--- src/rtl/nibble_rot_pkg.sv ---
// Shared types and constants for the nibble rotator: FSM states, pattern table,
// direction encoding and the word loaded by reset.
package nibble_rot_pkg;

  localparam int unsigned WORD_W = 16;

  typedef enum logic [1:0] {
    IDLE = 2'd0,
    RUN  = 2'd1,
    LOAD = 2'd2
  } state_e;

  typedef enum logic {
    DIR_LEFT  = 1'b0,
    DIR_RIGHT = 1'b1
  } dir_e;

  localparam logic [WORD_W-1:0] PAT_00     = 16'h0123;
  localparam logic [WORD_W-1:0] PAT_01     = 16'hABCD;
  localparam logic [WORD_W-1:0] PAT_10     = 16'h000F;
  localparam logic [WORD_W-1:0] PAT_11     = 16'hF0F0;
  localparam logic [WORD_W-1:0] RESET_WORD = 16'h0123;

  // Pattern table lookup by debounced select
  function automatic logic [WORD_W-1:0] pattern_word(input logic [1:0] sel);
    case (sel)
      2'b00:   return PAT_00;
      2'b01:   return PAT_01;
      2'b10:   return PAT_10;
      default: return PAT_11;
    endcase
  endfunction

  // Whole-nibble rotation with wrap-around at both ends
  function automatic logic [WORD_W-1:0] rotate_nibble(input logic [WORD_W-1:0] w,
                                                      input dir_e dir);
    if (dir == DIR_RIGHT) return {w[3:0], w[15:4]};
    return {w[11:0], w[15:12]};
  endfunction

endpackage

--- src/rtl/sw_debounce.sv ---
// One switch bit: two-flop synchronizer followed by a counter debouncer that
// accepts a new level only after DEB_CYCLES consecutive differing samples.
module sw_debounce #(
  parameter int unsigned DEB_CYCLES = 1_000_000
) (
  input  logic clk,
  input  logic rst,
  input  logic din,
  output logic dout
);

  localparam int unsigned CW = $clog2(DEB_CYCLES);

  logic [1:0]    sync_q;
  logic [CW-1:0] cnt_q;

  always_ff @(posedge clk or posedge rst) begin
    if (rst) begin
      sync_q <= '0;
      cnt_q  <= '0;
      dout   <= 1'b0;
    end else begin
      sync_q <= {sync_q[0], din};
      // Any sample matching the accepted level restarts the count
      if (sync_q[1] == dout) begin
        cnt_q <= '0;
      end else if (cnt_q == CW'(DEB_CYCLES - 1)) begin
        dout  <= sync_q[1];
        cnt_q <= '0;
      end else begin
        cnt_q <= cnt_q + CW'(1);
      end
    end
  end

endmodule

--- src/rtl/nibble_rotator.sv ---
// Rotates a 16-bit hex word one nibble per tick; switches select the pattern,
// direction and run/hold. t feeds the seven-segment driver directly.
module nibble_rotator
  import nibble_rot_pkg::*;
#(
  parameter int unsigned TICK_DIV   = 25_000_000,
  parameter int unsigned DEB_CYCLES = 1_000_000
) (
  input  logic              CLK100MHZ,
  input  logic              CPU_RESET,
  input  logic [3:0]        sw_raw,
  output logic [WORD_W-1:0] t,
  output logic              t_valid
);

  localparam int unsigned TW = $clog2(TICK_DIV);

  logic [3:0]    sw_deb;
  logic [1:0]    pat_q;
  logic [TW-1:0] tick_cnt;
  state_e        state, next_state;
  logic          pat_chg, tick, rot_en, run;
  dir_e          dir;

  for (genvar i = 0; i < 4; i++) begin : g_deb
    sw_debounce #(.DEB_CYCLES(DEB_CYCLES)) u_deb (
      .clk  (CLK100MHZ),
      .rst  (CPU_RESET),
      .din  (sw_raw[i]),
      .dout (sw_deb[i])
    );
  end

  assign run = sw_deb[3];
  assign dir = dir_e'(sw_deb[2]);

  // Next state; a pattern change overrides everything, including a tick
  always_comb begin
    next_state = state;
    rot_en     = 1'b0;
    pat_chg    = (sw_deb[1:0] != pat_q);
    tick       = (tick_cnt == TW'(TICK_DIV - 1));
    if (pat_chg) begin
      next_state = LOAD;
    end else begin
      case (state)
        IDLE: if (run) next_state = RUN;
        RUN: begin
          rot_en = tick;
          if (!run) next_state = IDLE;
        end
        LOAD:    next_state = run ? RUN : IDLE;
        default: next_state = IDLE;
      endcase
    end
  end

  always_ff @(posedge CLK100MHZ or posedge CPU_RESET) begin
    if (CPU_RESET) state <= IDLE;
    else           state <= next_state;
  end

  // Datapath: word, valid pulse, tick counter and last-seen pattern select
  always_ff @(posedge CLK100MHZ or posedge CPU_RESET) begin
    if (CPU_RESET) begin
      t        <= RESET_WORD;
      t_valid  <= 1'b0;
      tick_cnt <= '0;
      pat_q    <= 2'b00;
    end else begin
      t_valid <= 1'b0;
      if (state == LOAD) begin
        t       <= pattern_word(pat_q);
        t_valid <= 1'b1;
      end else if (rot_en) begin
        t       <= rotate_nibble(t, dir);
        t_valid <= 1'b1;
      end
      if (pat_chg) pat_q <= sw_deb[1:0];
      if (state == RUN && next_state == RUN) tick_cnt <= tick ? '0 : tick_cnt + TW'(1);
      else                                   tick_cnt <= '0;
    end
  end

endmodule

--- config.mk ---
export PLATFORM = ihp-sg13g2
export DESIGN_NAME = nibble_rotator
export DESIGN_NICKNAME = d
export VERILOG_FILES = /design/src/rtl/nibble_rot_pkg.sv /design/src/rtl/sw_debounce.sv /design/src/rtl/nibble_rotator.sv
export SDC_FILE = /design/constraint.sdc
export NUM_CORES = 1
export LEC_CHECK = 0
export BUFFER_PORTS_ARGS = -buffer_cell sg13g2_buf_2
export CORE_ASPECT_RATIO = 1.1
export CORE_MARGIN = 20
export CORE_UTILIZATION = 29
export DETAILED_ROUTE_END_ITERATION = 16
export PLACE_DENSITY = 0.53
export SYNTH_ARGS = -nofsm -noshare
export SYNTH_HDL_FRONTEND = slang
export SYNTH_SLANG_ARGS = --single-unit
--- constraint.sdc ---
create_clock -name CLK100MHZ -period 5 [get_ports CLK100MHZ]
set_input_delay 1.5 -clock CLK100MHZ [delete_from_list [all_inputs] [get_ports CLK100MHZ]]
set_output_delay 1.5 -clock CLK100MHZ [all_outputs]
set_load 0.01 [all_outputs]
==> results of run 1 <==
state kept, by name, indices dropped and copies added (netlist names):
signal              flops
t                      16
g_deb.u_deb.sync_q      8
tick_cnt               25
t_valid                 1
pat_q                   2
state                   2
g_deb.u_deb.dout        4
g_deb.u_deb.cnt_q      80
metal layers:
layer / routed length (um) / part of all wire (%) / track usage, %
Metal2: 9820 / 56 / 9.95
Metal4: 42 / 0.24 / 0
Metal3: 7620 / 44 / 6.53
Metal5: 0 / 0 / 0
report_power, final:
| group | internal [uW] | switching, uW |
|---|---|---|
| clock | 953 | 394 |
| sequential | 1510 | 6.82 |
| combinational | 9.13 | 22.7 |
kinds of logic after synthesis:
family | count (synthesis)
XOR/XNOR | 104
buffers and inverters | 79
multiplexers | 29
flip-flops | 138
AND/OR/NAND/NOR | 295
AO/OA/AOI/OAI | 29
synth_stat cells:
master | count | share of area, %
buf_16 | 1 | 0.37
and3_1 | 8 | 0.82
nand3_1 | 23 | 1.7
buf_4 | 3 | 0.35
a21oi_1 | 10 | 0.73
nor2b_1 | 2 | 0.15
o21ai_1 | 10 | 0.73
nor2_1 | 123 | 7.2
mux2_1 | 17 | 2.5
nand4_1 | 36 | 3.2
buf_2 | 3 | 0.22
xnor2_1 | 63 | 7.4
and4_1 | 9 | 1.1
nand2b_1 | 8 | 0.59
buf_1 | 29 | 1.7
nor4_2 | 2 | 0.35
or3_1 | 2 | 0.21
dlygate4sd1_1 | 1 | 0.12
or2_1 | 3 | 0.22
xor2_1 | 41 | 4.8
buf_8 | 4 | 0.76
and2_1 | 9 | 0.66
nand2_1 | 34 | 2.0
nor3_1 | 12 | 0.88
mux2_2 | 12 | 1.9
a21o_1 | 9 | 0.92
inv_1 | 38 | 1.7
or2_2 | 1 | 0.088
dfrbpq_1 | 138 | 55
and4_2 | 2 | 0.26
nor4_1 | 20 | 1.8
nor3_2 | 1 | 0.13
worst max path at each step:
stage / start / endpoint / slack (ns) / cells past startpoint
final: CPU_RESET / tick_cnt[16] / 2.52 / 7
after global routing: CPU_RESET / tick_cnt[16] / 2.40 / 7
after CTS: CPU_RESET / tick_cnt[12] / 2.48 / 7
after detailed placement: CPU_RESET / tick_cnt[12] / 2.09 / 7
after global placement: CPU_RESET / tick_cnt[12] / 2.11 / 7
after floorplan: CPU_RESET / g_deb[0].u_deb.cnt_q[0] / 0.94 / 1
layout make-up:
class / count / area share, %
multi-input cells: 457 / 35.6
repair buffers: 61 / 3.45
flip-flops and latches: 138 / 48.3
clock inverters: 10 / 0.389
inverters: 38 / 1.48
clock buffers: 49 / 10.8
per-stage QoR:
step	cell area [um2]	utilization (%)	instances	setup slack (ns)
finish	14000	33.6	753	2.52
global route	14000	33.6	753	2.40
CTS	14000	33.6	753	2.48
detailed placement	12400	29.8	694	2.09
global placement	12400	29.8	694	2.11
floorplan	12400	-	674	0.936
==> summary.txt, run 1 <==
Yosys
  – Post-synthesis cell type count: 32
  – Post-Syn Area per Cell: 18.4 um2
  – Register bit total from synthesis: between 100 and 150
  – Register area share after synthesis: around 55%
  – Main combinational cell family by area after synthesis: simple AND/OR/NAND/NOR gates
  – Simple-Gate Fraction of Synth Area: 21.2%
  – Compound-Gate Fraction of Synth Area: 2.39%
  – Synth Cell Area: 12400 um2
  – Mapped Nets: 680
  – Synthesized netlist cell count: 674
  – Post-synthesis mux area share: 4.42%
  – Xor/xnor share of the synthesized area: 12.2%
  – Yosys warnings: 1

Final layout
  – Multi-input logic area: 4980 um2
  – FF/Latch Area: about 6800 um2
  – Most frequent cells in the layout: 138 x dfrbpq_1, 123 x nor2_1, 63 x xnor2_1, 48 x inv_1, 41 x xor2_1
  – Final nets: 751
  – Share of post-route cells with drive strength above 1: 11.8%
  – Diode count: 0
  – Syn-to-layout area delta: 13.0%
  – Most common cell after layout, fill and taps aside: dfrbpq_1
  – Fill cell count: 2677

Floorplan
  – Core area: 41700 um2
  – N_taps: 0
  – Number of core rows: 56
  – Chip width: 237 um
  – I/O pin count: 23
  – Die Area: 60900 um2
  – Initial Utilization: between 20 and 30%
  – Die height: ~260 um

Worst setup path
  – CP endpoint kind: async pin
  – Crit-path cells: buf_2 > inv_1 > buf_1 > buf_1 > buf_1 > buf_1 > buf_1
  – CP max stage delay: 0.24 ns
  – Worst path bufs/invs: 7
  – FF-to-FF End: t[6]
  – R2R Setup Slk: 2.96 ns
  – CP dominant cell by count: buf_1
  – R2R Path Start: tick_cnt[0]
  – Worst reg2reg path depth: 7
  – CP Max Fanout: 8
  – CP Data Required Time: ~5.2 ns
  – Crit-path slowest cell: buf_1
  – Arr. time, crit path: 2.66 ns
  – Crit-path leading delay family: buffers and inverters
  – Startpoint Class: primary input
  – Crit path kind: primary input to async pin

Clock tree
  – CTS Buf Count: 49
  – CTS hold repair buffers: 0
  – Root Buffer: buf_8
  – Clock Latency Late Sink: 0.37 ns
  – Longest Clk Path Bufs: 3
  – CTS sink cnt: around 140
  – # H-tree levels: 5
  – Post_cts resized: 0
  – CTS tree: done
  – Clk slew on worst S/H paths: ~0.02 ns
  – Post-CTS Repair Setup Buffers: 0

Timing
  – Hold_ws: 0.192 ns
  – Crit share post-route: 49.6%
  – # setup viols final: 0
  – Max-fanout violation count: 1
  – Minimum clock period: 2.48 ns
  – Setup Skew: approximately 0.013 ns
  – Fin. max-slew vios: 0
  – Slew Limit Headroom: a little under nine tenths
  – RSZ-0062 raised after global routing: false
  – Setup_tns: 0 ns
  – Final Hold Fails: 0
  – Worst slew pin tran: 0.366 ns
  – F_max: 403 MHz

Min path
  – Hold_sp: g_deb[3].u_deb.sync_q[0]
  – Worst Hold End: g_deb[3].u_deb.sync_q[1]
  – Worst Hold Class: flip-flop to flip-flop
  – Cells on Worst Hold Path: 0

GRT
  – Vias in the first global route: 4793
  – Initial antenna violation count: 0
  – Largest net degree at the start of global routing: 17
  – Overall Global Routing Usage: under 10%
  – Total gr overflow: 0
  – First-pass GRT wire length: 29200 um

Pwr
  – Peak VDD IR: ~0.0024 V
  – Tot Pwr: 2890 uW
  – LEAKAGE: ~1.8 uW
  – P per Cell Area: 207 nW/um2

Flow run
  – Max Cap Viol: 0

Drt
  – # DRC: 0
  – Via density: 5.99
  – Initial DRC Count: 198
  – Post-route ant nets: 0
  – Vias: 4511
  – WL/cell: between 20 and 25 um
  – WL final: 17500 um
  – Drt pass-1 iters: 4

Place
  – RePlAce Congestion: 0.462
  – PortBufs: 22
  – Dpl hpwl: 12600 um

Run status
  – Failing checks: max-fanout violations
  – Status: finished with violations
(Power assumes the default switching activity.)
==> run 2: changes to the inputs <==
--- a/config.mk
+++ b/config.mk
@@ -5,12 +5,13 @@
 export SDC_FILE = /design/constraint.sdc
 export NUM_CORES = 1
 export LEC_CHECK = 0
+export ABC_AREA = 1
 export BUFFER_PORTS_ARGS = -buffer_cell sg13g2_buf_2
 export CORE_ASPECT_RATIO = 1.1
 export CORE_MARGIN = 20
 export CORE_UTILIZATION = 29
 export DETAILED_ROUTE_END_ITERATION = 16
-export PLACE_DENSITY = 0.53
+export PLACE_DENSITY = 0.55
 export SYNTH_ARGS = -nofsm -noshare
 export SYNTH_HDL_FRONTEND = slang
 export SYNTH_SLANG_ARGS = --single-unit
==> constraint.sdc (replaced) <==
create_clock -name CLK100MHZ -period 2.1 [get_ports CLK100MHZ]
set_input_delay 0.63 -clock CLK100MHZ [delete_from_list [all_inputs] [get_ports CLK100MHZ]]
set_output_delay 0.63 -clock CLK100MHZ [all_outputs]
set_load 0.01 [all_outputs]
==> summary.txt, run 2 <==
Clock tree
  – Clock Latency Late Sink: between 0.3 and 0.4 ns
  – Clk slew on worst S/H paths: 0.03 ns
  – Post-CTS Repair Setup Buffers: 0
  – CTS Buf Count: 49
  – CTS sink cnt: about 140
  – Longest Clk Path Bufs: 3
  – CTS tree: done
  – Root Buffer: buf_8
  – # H-tree levels: 5
  – Post_cts resized: 0
  – CTS hold repair buffers: 0

Pwr
  – Internal: 5870 uW
  – Peak VDD IR: 0.00849 V
  – Sequential share of power: 52.2%
  – Tot Pwr: between 6000 and 7000 uW
  – P per Cell Area: 506 nW/um2
  – LEAKAGE: 1.65 uW
  – P_sw: about 1000 uW
  – Sw Share: 14.5%
  – Comb power frac: 1.2%
  – Clock power share: 46.6%

Yosys
  – Post-synthesis cell type count: 25
  – Synth cell count leaders: 138 x dfrbpq_1, 123 x nor2_1, 112 x inv_1
  – Synthesized netlist cell count: 727
  – Largest area contributor in the netlist: dfrbpq_1
  – Register area share after synthesis: between 50% and 60%
  – Post-synth top area share: 58.3%
  – Top-count cell post-synth: dfrbpq_1
  – Post-Syn Area per Cell: 16.0 um2
  – Register bit total from synthesis: about 140
  – Main synth FF type: dfrbpq_1
  – Top cells by area, synth: dfrbpq_1 58%, nor2_1 7.7%, nor3_1 6.9%, nand2_1 5.3%, inv_1 5.3%
  – Yosys warnings: 1
  – Mapped Nets: 733
  – Synth Cell Area: around 12000 um2

Drt
  – Metal2 Routed Length: 9150 um
  – Uppermost layer routed: Metal4
  – Initial DRC Count: 153
  – Via density: 5.74
  – Drt pass-1 iters: 4
  – WL final: 16800 um
  – WL/cell: 20.1 um
  – Metal4 routed WL: between 100 and 150 um
  – # DRC: 0
  – Vias: 4795
  – Metal3 WL: 7470 um
  – Post-route ant nets: 0

Final layout
  – Final nets: between 800 and 900
  – Diode count: 0
  – Most frequent cells in the layout: 138 x dfrbpq_1, 123 x nor2_1, 121 x inv_1, 88 x nor3_1, 85 x nand2_1
  – Max reg flops: 80
  – Fill cell count: between 2000 and 2500
  – Top Registers: g_deb.u_deb.cnt_q (80), tick_cnt (25), t (16)
  – Most flops, register: g_deb.u_deb.cnt_q
  – Most common cell after layout, fill and taps aside: dfrbpq_1
  – Share of post-route cells with drive strength above 1: 12.7%
  – Syn-to-layout area delta: 16.9%

GRT
  – Overall Global Routing Usage: under 10%
  – First-pass GRT wire length: 28600 um
  – Vias in the first global route: between 5000 and 6000
  – Initial antenna violation count: 0
  – Total gr overflow: 0
  – Largest net degree at the start of global routing: 17

Place
  – PortBufs: 22
  – Place WS: between 0.2 and 0.3 ns
  – RePlAce Congestion: 0.488
  – Dpl hpwl: 12300 um

Floorplan
  – Number of core rows: between 50 and 60
  – I/O pin count: 23
  – Die Area: a little under 60000 um2
  – Initial Utilization: between 20% and 30%
  – Core area: 38800 um2
  – Chip width: 231 um
  – Die height: about 250 um
  – N_taps: 0

Timing
  – Max-fanout violation count: 1
  – F_max: roughly 550 MHz
  – Crit share post-route: 86.5%
  – Setup_tns: 0 ns
  – Worst slew pin tran: approximately 0.36 ns
  – Slew Limit Headroom: 85.7%
  – Setup Skew: 0.00578 ns
  – # setup viols final: 0
  – Fin. max-slew vios: 0
  – Final Hold Fails: 0
  – RSZ-0062 raised after global routing: false
  – Final worst setup slack: 0.284 ns
  – Minimum clock period: around 1.8 ns

Run status
  – Failing checks: max-fanout violations
  – Status: finished with violations

Flow run
  – Max Cap Viol: 0

Worst setup path
  – CP Max Fanout: 4
  – CP Data Required Time: 2.35 ns
  – Crit path kind: flip-flop to flip-flop
  – Startpoint Class: flip-flop
  – Arr. time, crit path: 2.07 ns
  – CP endpoint kind: flip-flop

Min path
  – Worst Hold Class: flip-flop to flip-flop
## run 2: cell count changes in the layout (fill, tap and decap cells not counted), sizes merged, moves of 5 or more
cell   previous run  this run
nor2b             2        12
a21o              9         1
o21ai            10        49
and3              8         3
xor2             41         4
inv              48       123
nor4             22         8
xnor2            63         2
nor3             13       109
nand4            36        11
and4             11         3
buf             110       116
mux2             29         4
nand2            34        91
## run 2: power groups by stage
stage	clock network (uW)	registers (uW)	logic, uW
floorplan	0	3620	50.5
global placement	0	3620	82.6
detailed placement	0	3620	82.9
CTS	3250	3590	83.1
global route	3380	3590	92.2
finish	3200	3590	80.0
## run 2: worst max-delay path, stage by stage, from the launching register on
cell	delay, ns
dfrbpq_1	0.24
inv_8	0.04
nor3_2	0.14
nand4_1	0.20
nor3_2	0.16
nand3_1	0.16
nor3_2	0.16
nand3_1	0.23
nor3_2	0.18
nand2_2	0.07
nand2_1	0.04
nor2b_2	0.09
## run 2: cell type report
class                      instances  area (um2)  area share (%)
sequential                       138        6760            49.8
multi-input combinational        458        4080            30.1
clock inverter                    10        54.4           0.401
inverter                         113         630            4.64
timing repair buffer              67         533            3.93
clock buffer                      49        1500            11.1
## run 2: routing by layer
metal	vias up	global-route usage, %
Metal1	2681	-
Metal2	2073	9.86
Metal3	41	6.83
Metal4	0	0
Metal5	-	0
## run 2: stage by stage
step	instances	instance area [um2]	hold slack (ns)	util (%)
after detailed placement	776	12000	0.184	30.9
after global routing	835	13600	0.194	35.0
after CTS	835	13600	0.191	35.0
final	835	13600	0.191	35.0
after global placement	776	12000	0.185	30.9
after floorplan	727	11600	0.184	-
## run 2: final timing paths
check,from,end,slack [ns],cells past startpoint
max in group asynchronous,CPU_RESET,g_deb[2].u_deb.cnt_q[12],1.06,4
setup / recovery,tick_cnt[2],tick_cnt[24],0.28,11
setup reg to reg,tick_cnt[2],tick_cnt[24],0.28,11
min in group asynchronous,CPU_RESET,g_deb[1].u_deb.cnt_q[7],0.52,2
hold reg to reg,g_deb[0].u_deb.sync_q[0],g_deb[0].u_deb.sync_q[1],0.19,0
hold / removal,g_deb[0].u_deb.sync_q[0],g_deb[0].u_deb.sync_q[1],0.19,0
## run 2: cells by family after synthesis
group	share of synthesized area, %
AND/OR/NAND/NOR	29.4
buffers and inverters	6.54
XOR/XNOR	0.751
multiplexers	0.626
flip-flops	58.3
AO/OA/AOI/OAI	4.41
==> run 3: changes to the inputs <==
--- a/config.mk
+++ b/config.mk
@@ -9,9 +9,9 @@
 export BUFFER_PORTS_ARGS = -buffer_cell sg13g2_buf_2
 export CORE_ASPECT_RATIO = 1.1
 export CORE_MARGIN = 20
-export CORE_UTILIZATION = 29
+export CORE_UTILIZATION = 55
 export DETAILED_ROUTE_END_ITERATION = 16
-export PLACE_DENSITY = 0.55
+export PLACE_DENSITY = 0.87
 export SYNTH_ARGS = -nofsm -noshare
 export SYNTH_HDL_FRONTEND = slang
 export SYNTH_SLANG_ARGS = --single-unit
==> summary.txt, run 3 (synthesis results as in run 2) <==
Timing
  – Minimum clock period: 1.91 ns
  – RSZ-0062 raised after global routing: false
  – Final Hold Fails: 0
  – Max-fanout violation count: 1
  – Slew Limit Headroom: 88.6%
  – # setup viols final: 0
  – Fin. max-slew vios: 0
  – F_max: 523 MHz
  – Setup_tns: 0 ns
  – Crit share post-route: 91.0%
  – Worst slew pin tran: 0.287 ns
  – Setup Skew: 0.0106 ns

GRT
  – Vias in the first global route: between 5000 and 6000
  – Overall Global Routing Usage: under 10%
  – First-pass GRT wire length: 30400 um
  – Initial antenna violation count: 0
  – Largest net degree at the start of global routing: 17
  – Total gr overflow: 0

Drt
  – WL final: 18500 um
  – WL/cell: 22.1 um
  – # DRC: 0
  – Metal2 Routed Length: around 10000 um
  – Post-route ant nets: 0
  – Via density: around 6
  – Metal4 routed WL: around 700 um
  – Vias: 5147
  – Metal3 WL: 7540 um
  – Initial DRC Count: 301
  – Drt pass-1 iters: 5

Worst setup path
  – CP Max Fanout: 4
  – Crit path kind: flip-flop to flip-flop
  – CP endpoint kind: flip-flop
  – Arr. time, crit path: 2.15 ns
  – Startpoint Class: flip-flop
  – CP Data Required Time: 2.34 ns

Final layout
  – Max reg flops: 80
  – Share of post-route cells with drive strength above 1: 12.6%
  – Fill cell count: 921
  – Post-route cell area: 13600 um2
  – Most flops, register: g_deb.u_deb.cnt_q
  – Most frequent cells in the layout: 138 x dfrbpq_1, 123 x nor2_1, 121 x inv_1, 88 x nor3_1, 85 x nand2_1
  – Most common cell after layout, fill and taps aside: dfrbpq_1
  – Diode count: 0
  – Syn-to-layout area delta: 17.2%
  – Final nets: ~840
  – Top Registers: g_deb.u_deb.cnt_q (80), tick_cnt (25), t (16)

Floorplan
  – Die Area: 34300 um2
  – N_taps: 0
  – Chip width: 178 um
  – Number of core rows: 39
  – I/O pin count: 23
  – Die height: 192 um
  – Initial Utilization: a little under three fifths
  – Core area: slightly above 20000 um2

Pwr
  – Peak VDD IR: between 0.006 and 0.007 V
  – Internal: 5870 uW
  – Clock power share: 46.7%
  – Sequential share of power: 52.1%
  – P_sw: 1020 uW
  – LEAKAGE: between 0.5 and 0.6 uW
  – Comb power frac: 1.2%
  – Sw Share: 14.8%
  – P per Cell Area: 507 nW/um2

Clock tree
  – CTS hold repair buffers: 0
  – CTS sink cnt: 138
  – Post_cts resized: 0
  – CTS Buf Count: about 50
  – Root Buffer: buf_8
  – CTS tree: done
  – Longest Clk Path Bufs: 3
  – Post-CTS Repair Setup Buffers: 0
  – Clock Latency Late Sink: approximately 0.37 ns
  – # H-tree levels: 5
  – Clk slew on worst S/H paths: 0.02 ns

Run status
  – Status: finished with violations
  – Failing checks: max-fanout violations

Min path
  – Worst Hold Class: flip-flop to flip-flop

Place
  – Dpl hpwl: ~12000 um
  – Post-DP Area: 12000 um2
  – PortBufs: 22
  – RePlAce Congestion: 0.462

Flow run
  – Max Cap Viol: 0
[run 3: cell count changes in the layout (fill, tap and decap cells not counted), sizes merged]
cell / delta
buf: +4
[run 3: area by class of cell]
type | instances | area, um2 | share of cell area [%]
Timing Repair Buffer | 71 | 562 | 4.14
Clock inverter | 10 | 54.4 | 0.400
Sequential cell | 138 | 6760 | 49.7
Clock buffer | 49 | 1500 | 11.1
Multi-Input combinational cell | 458 | 4080 | 30.0
Inverter | 113 | 630 | 4.63
[run 3: worst paths after layout]
check / start / endpoint / slack, ns / cells past startpoint
min in group asynchronous: CPU_RESET / g_deb[3].u_deb.cnt_q[14] / 0.55 / 2
max in group asynchronous: CPU_RESET / g_deb[1].u_deb.cnt_q[16] / 1.03 / 4
worst max register to register: tick_cnt[2] / tick_cnt[24] / 0.19 / 11
worst min-delay path: g_deb[0].u_deb.sync_q[0] / g_deb[0].u_deb.sync_q[1] / 0.19 / 0
worst max-delay path: tick_cnt[2] / tick_cnt[24] / 0.19 / 11
worst min register to register: g_deb[0].u_deb.sync_q[0] / g_deb[0].u_deb.sync_q[1] / 0.19 / 0
[run 3: critical path, stage by stage (launching register included)]
cell and delay [ns]:
dfrbpq_1 0.24, inv_8 0.04, nor3_2 0.15, nand4_1 0.22, nor3_2 0.17, nand3_1 0.17
nor3_2 0.15, nand3_1 0.18, nor3_2 0.20, nand2_2 0.09, nand2_1 0.06, nor2b_2 0.10
[run 3: metrics by stage]
stage / util [%] / hold slack, ns / std cells / setup slack, ns / power [uW]
floorplan: - / 0.184 / 727 / 0.0580 / 3670
global placement: 58.9 / 0.184 / 776 / 0.373 / 3690
detailed placement: 58.9 / 0.186 / 776 / 0.285 / 3700
CTS: 66.5 / 0.192 / 835 / 0.144 / 6910
global route: 66.7 / 0.199 / 839 / 0.00552 / 7050
finish: 66.7 / 0.193 / 839 / 0.188 / 6890
[run 3: power by group through the flow]
| stage | combinational, uW | clock (uW) | sequential, uW |
|---|---|---|---|
| after floorplan | 50.5 | 0 | 3620 |
| after CTS | 85.7 | 3240 | 3590 |
| final | 84.9 | 3210 | 3590 |
| after global placement | 79.8 | 0 | 3610 |
| after detailed placement | 82.6 | 0 | 3620 |
| after global routing | 95.0 | 3370 | 3590 |
[run 3: layer usage]
| metal | GRT usage [%] | vias to the layer above | share of wire [%] |
|---|---|---|---|
| Metal1 | - | 2678 | - |
| Metal2 | 19.9 | 2328 | 55 |
| Metal5 | 0 | - | 0.15 |
| Metal4 | 0.172 | 4 | 3.8 |
| Metal3 | 10.9 | 137 | 41 |
